[src/rtl/sequencer_m_pkg.sv]
// legv8_pkg: shared states and constants for the LEGv8 control sequencer
package legv8_pkg;
    typedef enum logic [2:0] {
        S_IDLE,
        S_FETCH,
        S_DECODE,
        S_EXECUTE,
        S_MEM,
        S_WB
    } state_t;
    localparam logic [5:0] OP_BL = 6'b100101;
    localparam int CB_NZ_BIT = 24;
    localparam int PC_INC = 4;
endpackage

[src/rtl/sequencer_m_if.sv]
// sequencer_m_if: fetch, data-memory, decoder and strobe signals of the sequencer
interface sequencer_m_if #(parameter int DATA_W = 32);
    logic              run;
    logic              imem_req;
    logic [DATA_W-1:0] imem_addr;
    logic              imem_ack;
    logic [31:0]       imem_rdata;
    logic [31:0]       instr;
    logic              Uncondbranch;
    logic              Branch;
    logic              MemRead;
    logic              MemWrite;
    logic              RegWrite;
    logic [DATA_W-1:0] immediate;
    logic              zero;
    logic              dmem_req;
    logic              dmem_we;
    logic              dmem_ack;
    logic              reg_we;
    logic              link_we;
    logic [DATA_W-1:0] link_data;
    logic [DATA_W-1:0] pc;
    logic              retire;
    modport master (
        input  run, imem_ack, imem_rdata, Uncondbranch, Branch, MemRead, MemWrite,
               RegWrite, immediate, zero, dmem_ack,
        output imem_req, imem_addr, instr, dmem_req, dmem_we, reg_we, link_we,
               link_data, pc, retire
    );
    modport slave (
        output run, imem_ack, imem_rdata, Uncondbranch, Branch, MemRead, MemWrite,
               RegWrite, immediate, zero, dmem_ack,
        input  imem_req, imem_addr, instr, dmem_req, dmem_we, reg_we, link_we,
               link_data, pc, retire
    );
endinterface

[src/rtl/sequencer_m_next_pc.sv]
// next_pc_m: sequential/branch target and return address from the current pc
module next_pc_m
    import legv8_pkg::*;
#(
    parameter int DATA_W = 32
) (
    input  logic [DATA_W-1:0] i_pc,
    input  logic [DATA_W-1:0] i_immediate,
    input  logic              i_taken,
    output logic [DATA_W-1:0] o_next_pc,
    output logic [DATA_W-1:0] o_link_data
);
    assign o_link_data = i_pc + DATA_W'(PC_INC);
    assign o_next_pc   = i_taken ? i_pc + (i_immediate << 2) : o_link_data;
endmodule

[src/rtl/sequencer_m.sv]
// sequencer_m: multi-cycle LEGv8 fetch/decode/execute/mem/write-back controller
module sequencer_m
    import legv8_pkg::*;
#(
    parameter int              DATA_W   = 32,
    parameter logic [DATA_W-1:0] RESET_PC = '0
) (
    input logic          clk,
    input logic          reset,
    sequencer_m_if.master bus
);
    state_t            r_state;
    state_t            w_next;
    logic [DATA_W-1:0] r_pc;
    logic [DATA_W-1:0] r_link_data;
    logic [31:0]       r_instr;
    logic [DATA_W-1:0] w_next_pc;
    logic [DATA_W-1:0] w_link_data;
    logic              w_is_bl;
    logic              w_taken;
    logic              w_retire;

    assign w_is_bl = r_instr[31:26] == OP_BL;
    assign w_taken = bus.Uncondbranch | (bus.Branch & (bus.zero ^ r_instr[CB_NZ_BIT]));

    next_pc_m #(.DATA_W(DATA_W)) u_next_pc (
        .i_pc        (r_pc),
        .i_immediate (bus.immediate),
        .i_taken     (w_taken),
        .o_next_pc   (w_next_pc),
        .o_link_data (w_link_data)
    );

    // next state and retire decision; retiring states return to FETCH or park in IDLE
    always_comb begin
        w_next   = r_state;
        w_retire = 1'b0;
        case (r_state)
            S_IDLE:    w_next = bus.run ? S_FETCH : S_IDLE;
            S_FETCH:   w_next = bus.imem_ack ? S_DECODE : S_FETCH;
            S_DECODE:  w_next = S_EXECUTE;
            S_EXECUTE: begin
                if (bus.MemRead | bus.MemWrite) w_next = S_MEM;
                else if (bus.RegWrite | w_is_bl) w_next = S_WB;
                else w_retire = 1'b1;
            end
            S_MEM: begin
                if (bus.dmem_ack) begin
                    if (bus.MemRead) w_next = S_WB;
                    else w_retire = 1'b1;
                end
            end
            S_WB:      w_retire = 1'b1;
            default:   w_next = S_IDLE;
        endcase
        if (w_retire) w_next = bus.run ? S_FETCH : S_IDLE;
    end

    // state, pc, latched instruction and return address registers
    always_ff @(posedge clk) begin
        if (reset) begin
            r_state     <= S_IDLE;
            r_pc        <= RESET_PC;
            r_instr     <= '0;
            r_link_data <= '0;
        end else begin
            r_state <= w_next;
            if (r_state == S_FETCH && bus.imem_ack) r_instr <= bus.imem_rdata;
            if (r_state == S_DECODE) r_link_data <= w_link_data;
            if (w_retire) r_pc <= w_next_pc;
        end
    end

    assign bus.imem_req  = r_state == S_FETCH;
    assign bus.imem_addr = r_pc;
    assign bus.instr     = r_instr;
    assign bus.dmem_req  = r_state == S_MEM;
    assign bus.dmem_we   = (r_state == S_MEM) & bus.MemWrite;
    assign bus.reg_we    = (r_state == S_WB) & bus.RegWrite;
    assign bus.link_we   = (r_state == S_WB) & w_is_bl;
    assign bus.link_data = r_link_data;
    assign bus.pc        = r_pc;
    assign bus.retire    = w_retire;
endmodule

[src/flat_wrapper.sv]
// flat-port wrapper written by rule: the top's interface ports become plain ports
module sequencer_m_flat import legv8_pkg::*;
#(
    parameter int              DATA_W   = 32,
    parameter logic [DATA_W-1:0] RESET_PC = '0
)
  (clk, reset, bus_run, bus_imem_ack, bus_imem_rdata, bus_Uncondbranch, bus_Branch, bus_MemRead, bus_MemWrite, bus_RegWrite, bus_immediate, bus_zero, bus_dmem_ack, bus_imem_req, bus_imem_addr, bus_instr, bus_dmem_req, bus_dmem_we, bus_reg_we, bus_link_we, bus_link_data, bus_pc, bus_retire);
  sequencer_m_if #(.DATA_W(DATA_W)) bus_i ();
  input logic clk;
  input logic reset;
  input wire logic [$bits(bus_i.run)-1:0] bus_run;
  input wire logic [$bits(bus_i.imem_ack)-1:0] bus_imem_ack;
  input wire logic [$bits(bus_i.imem_rdata)-1:0] bus_imem_rdata;
  input wire logic [$bits(bus_i.Uncondbranch)-1:0] bus_Uncondbranch;
  input wire logic [$bits(bus_i.Branch)-1:0] bus_Branch;
  input wire logic [$bits(bus_i.MemRead)-1:0] bus_MemRead;
  input wire logic [$bits(bus_i.MemWrite)-1:0] bus_MemWrite;
  input wire logic [$bits(bus_i.RegWrite)-1:0] bus_RegWrite;
  input wire logic [$bits(bus_i.immediate)-1:0] bus_immediate;
  input wire logic [$bits(bus_i.zero)-1:0] bus_zero;
  input wire logic [$bits(bus_i.dmem_ack)-1:0] bus_dmem_ack;
  output wire logic [$bits(bus_i.imem_req)-1:0] bus_imem_req;
  output wire logic [$bits(bus_i.imem_addr)-1:0] bus_imem_addr;
  output wire logic [$bits(bus_i.instr)-1:0] bus_instr;
  output wire logic [$bits(bus_i.dmem_req)-1:0] bus_dmem_req;
  output wire logic [$bits(bus_i.dmem_we)-1:0] bus_dmem_we;
  output wire logic [$bits(bus_i.reg_we)-1:0] bus_reg_we;
  output wire logic [$bits(bus_i.link_we)-1:0] bus_link_we;
  output wire logic [$bits(bus_i.link_data)-1:0] bus_link_data;
  output wire logic [$bits(bus_i.pc)-1:0] bus_pc;
  output wire logic [$bits(bus_i.retire)-1:0] bus_retire;
  assign bus_i.run = bus_run;
  assign bus_i.imem_ack = bus_imem_ack;
  assign bus_i.imem_rdata = bus_imem_rdata;
  assign bus_i.Uncondbranch = bus_Uncondbranch;
  assign bus_i.Branch = bus_Branch;
  assign bus_i.MemRead = bus_MemRead;
  assign bus_i.MemWrite = bus_MemWrite;
  assign bus_i.RegWrite = bus_RegWrite;
  assign bus_i.immediate = bus_immediate;
  assign bus_i.zero = bus_zero;
  assign bus_i.dmem_ack = bus_dmem_ack;
  assign bus_imem_req = bus_i.imem_req;
  assign bus_imem_addr = bus_i.imem_addr;
  assign bus_instr = bus_i.instr;
  assign bus_dmem_req = bus_i.dmem_req;
  assign bus_dmem_we = bus_i.dmem_we;
  assign bus_reg_we = bus_i.reg_we;
  assign bus_link_we = bus_i.link_we;
  assign bus_link_data = bus_i.link_data;
  assign bus_pc = bus_i.pc;
  assign bus_retire = bus_i.retire;
  sequencer_m #(.DATA_W(DATA_W), .RESET_PC(RESET_PC)) u_core (.clk(clk), .reset(reset), .bus(bus_i));
endmodule
[config.mk]
export PLATFORM = asap7
export DESIGN_NAME = sequencer_m_flat
export DESIGN_NICKNAME = d
export VERILOG_FILES = /design/src/rtl/sequencer_m_pkg.sv /design/src/rtl/sequencer_m_if.sv /design/src/rtl/sequencer_m_next_pc.sv /design/src/rtl/sequencer_m.sv /design/src/flat_wrapper.sv
export SDC_FILE = /design/constraint.sdc
export NUM_CORES = 1
export LEC_CHECK = 0
export BUFFER_PORTS_ARGS = -buffer_cell BUFx2_ASAP7_75t_R
export CORE_MARGIN = 1
export CORE_UTILIZATION = 55
export CORNER = BC
export CTS_CLUSTER_SIZE = 16
export DETAILED_ROUTE_END_ITERATION = 10
export PLACE_DENSITY = 0.83
export SLEW_MARGIN = 15
export SYNTH_ARGS = -nofsm -noshare
export SYNTH_HDL_FRONTEND = slang
export SYNTH_SLANG_ARGS = --single-unit
[constraint.sdc]
# times in ps, capacitances in fF
create_clock -name clk -period 440 [get_ports clk]
set_clock_uncertainty 10 [all_clocks]
set_input_delay 0 -clock clk [delete_from_list [all_inputs] [get_ports clk]]
set_output_delay 0 -clock clk [all_outputs]
set_load 10 [all_outputs]
==> out/qor.yml <==
synthesis:
  synth.ff_latch_count: 95
  synth_cell_types: 40
  synth_top_cell_area_share: 0.270
  synth_area_leader_cell: "DFFHQNx1"
  synthCells: 872
  async_reset_ff_frac: 0
  synthAdderAreaFrac: 0.0211
  synth_xor_area_frac: 0.109
  synth_area_sq_um: 103
  avgSynthCellArea_sq_um: 0.118
  synthTopCellsByArea: "DFFHQNx1 (27%), XNOR2x2 (10%), OA211x2 (9.3%), AO21x1 (6.9%), BUFx2 (6.2%)"
  synthSimpleGateAreaFrac: 0.203
  synth-compound-area-share: 0.282
  synth_seq_area_share: 0.270
  ys.flop_type: "DFFHQNx1"
  synth_comb_area_leader: "compound AO/OA/AOI/OAI gates"
  yosys_warnings: 1
routing:
  wire_per_inst_microns: 2.17
  drt-vias-per-instance: 7.39
  first_iter_violations: 283
  totalWireLength_mm: 2.77
  ant_nets: 0
  wl_m3_mm: 1.34
  routed-via-count: 9439
  dr_wl_m4_microns: 342
  drt_pass1_iterations: 4
  drt-m2-wl_microns: 961
  drc: 0
grt:
  grt_pass1_vias: 8623
  grtUsagem4: 0.0382
  track_usage: 0.133
  gr-usage-m2: 0.288
  grt_busiest_layer: "M2"
  grt_overflow: 0
  grt_pass1_wl_mm: 4.26
  use_m3: 0.276
  grt_max_degree: 47
setup_path:
  path_common_cell: "INVx1"
  r2r_end: "u_core.bus.imem_addr[31]"
  regToRegStartpoint: "u_core.bus.imem_addr[6]"
  crit_path_end_kind: "output port"
  max_stage_delay_ps: 54
  reg2regPathDepth: 9
  crit_chain: "INVx1, AND3x1, INVx1, OA33x2, AND2x2, INVx1, BUFx3, BUFx2"
  crit_type: "reg2out"
  r2r_slack_ps: 73
  arrival_ps: 372
  cp_max_fo: 32
  crit_required_ps: 430
  start_kind: "flop"
  slowest_stage: "INVx1"
worst_hold_path:
  hold_class: "in2reg"
  min_to: "u_core.bus.imem_addr[10]"
  worstHoldPathCells: 6
  min-delay-start: "bus_immediate[8]"
pwr:
  total_power_mw: 0.876
  leakage_nw: 91.6
  pwr-share-seq: 0.414
  power.internal_mw: 0.561
  peakVddDrop_mv: 2.97
  power_density_nw_per_um2: 6790
  p_comb_frac: 0.343
  power_switching_mw: 0.315
  p_clk_frac: 0.243
  p_sw_frac: 0.360
floorplan:
  die-area_sq_um: 245
  io_pins: 209
  initial_core_util: 0.559
  die_w_microns: 15.7
  std_cell_rows: 50
  die_h_microns: 15.7
  coreArea_sq_um: 184
sta:
  setup_viol: 0
  slew_headroom: 0.415
  hold_viol_final: 0
  fin_setup_tns_ps: 0
  period_share: 0.867
  finalMaxSlewViolations: 0
  period_needed_ps: 382
  tightest_slew_ps: 187
  holdWs_ps: 1.71
  fmax_ghz: 2.62
  grt_setup_unrepaired: "no"
clock_tree:
  cts_root_buf: "BUFx4"
  clk_pin_slew_ps: 26
  cts_setup_buffers: 0
  cts_made_buffers: 9
  cts_buffer_depth: 2
  cts_tree: "done"
  cts-htree-levels: 3
  clock-sinks: 95
  clk_latency_ps: 54
final_layout:
  fillers: 911
  register_area_sq_um: 27.7
  drive_above_1_share: 0.579
  n_antenna_cell: 0
  multi_input_area_sq_um: 63.3
  final_core_util: 0.703
  final_nets: 1249
  layout-area-overhead-vs-synth_pct: 25.6
placed_design:
  gp_congestion: 0.585
  hpwl_mm: 1.78
  io_buffer_count: 200
outcome:
  status: "finished, final reports clean"
run:
  maxCapViolCount: 0
[repair_timing]
action / 4_1_cts / 5_1_grt
resized for setup: 0 / 0
hold buffers: 171 / 1
endpoints found under the hold margin: 57 / 1
[cells by family after synthesis]
group	Yosys count
AO/OA/AOI/OAI	256
XOR/XNOR	70
adder cells (fa/ha/maj)	16
buffers and inverters	204
flip-flops	95
other	1
AND/OR/NAND/NOR	230
[cells in the final DEF (no fill, tap or decap), types with 7 or more instances in the layout]
cell and n:
AND2x2 70, AND3x1 36, AO21x1 81, AO221x1 12
AO22x1 8, AO32x1 7, AOI21x1 10, BUFx2 372
BUFx4 9, DFFHQNx1 95, INVx1 113, MAJx2 15
NAND2x1 34, NOR2x1 8, OA211x2 82, OA21x2 20
OAI21x1 16, OR2x2 22, OR3x1 34, OR4x1 9
XNOR2x2 64
[worst max-delay path: cells and delay by family, from the launching register on]
kind	cells	cell delay, ps
buffers and inverters	5	150
and+or+nand+nor	2	77
AOI/OAI and AO/OA	1	36
DFF	1	50
[how the worst max path moves through the flow]
stage / slack [ps] / endpoint / start
floorplan: 96 / u_core.bus.imem_addr[31] / u_core.bus.imem_addr[6]
global placement: 75 / u_core.bus.imem_addr[31] / u_core.bus.imem_addr[2]
detailed placement: 72 / u_core.bus.imem_addr[31] / u_core.bus.imem_addr[2]
CTS: 65 / bus_retire / u_core.r_state[2]
global route: 51 / bus_retire / u_core.r_state[2]
finish: 58 / bus_retire / u_core.r_state[2]
[per-stage QoR]
step	area, sq um	setup slack (ps)	instances
floorplan	103	96.2	877
global placement	114	75.1	1090
detailed placement	114	72.5	1090
CTS	129	65.4	1277
global route	129	51.4	1278
finish	129	58.4	1278
[power by group through the flow]
stage | sequential, mW | combinational (mW) | clock, mW
2_1_floorplan | 0.373 | 0.211 | 0
3_3_place_gp | 0.375 | 0.255 | 0
3_5_place_dp | 0.375 | 0.256 | 0
4_1_cts | 0.362 | 0.293 | 0.211
5_1_grt | 0.364 | 0.308 | 0.220
6_report | 0.363 | 0.301 | 0.213
[layout make-up]
type	instances	share of cell area
multi-input cells	572	0.490
flip-flops and latches	95	0.215
repair buffers	376	0.213
inverters	113	0.0383
well taps	100	0.0226
clock inverters	6	0.0102
clock buffers	10	0.00892
tie cells	6	0.00203
[metal layers]
metal	vias up	share of wire
M6	0	0
M7	-	0
M3	789	0.48
M5	0	0.044
M4	135	0.12
M1	3554	-
M2	4961	0.35
[sequential cells by signal, indices dropped and copies added (netlist names)]
register              flops
u_core.bus.link_data     30
u_core.r_state            3
u_core.bus.instr         32
u_core.bus.imem_addr     30
[Yosys cell counts, drive strengths merged, types with 6 or more instances]
library cell	number
XNOR2	65
OAI21	16
NAND2	34
OR2	22
BUF	91
AOI21	10
AO21	81
OA211	82
OR5	6
NOR2	8
AO32	7
AND2	70
INV	113
AO221	12
MAJ	15
OA21	20
DFFHQN	95
OR4	9
AND3	36
AO22	8
OR3	35
(Power assumes the default switching activity.)
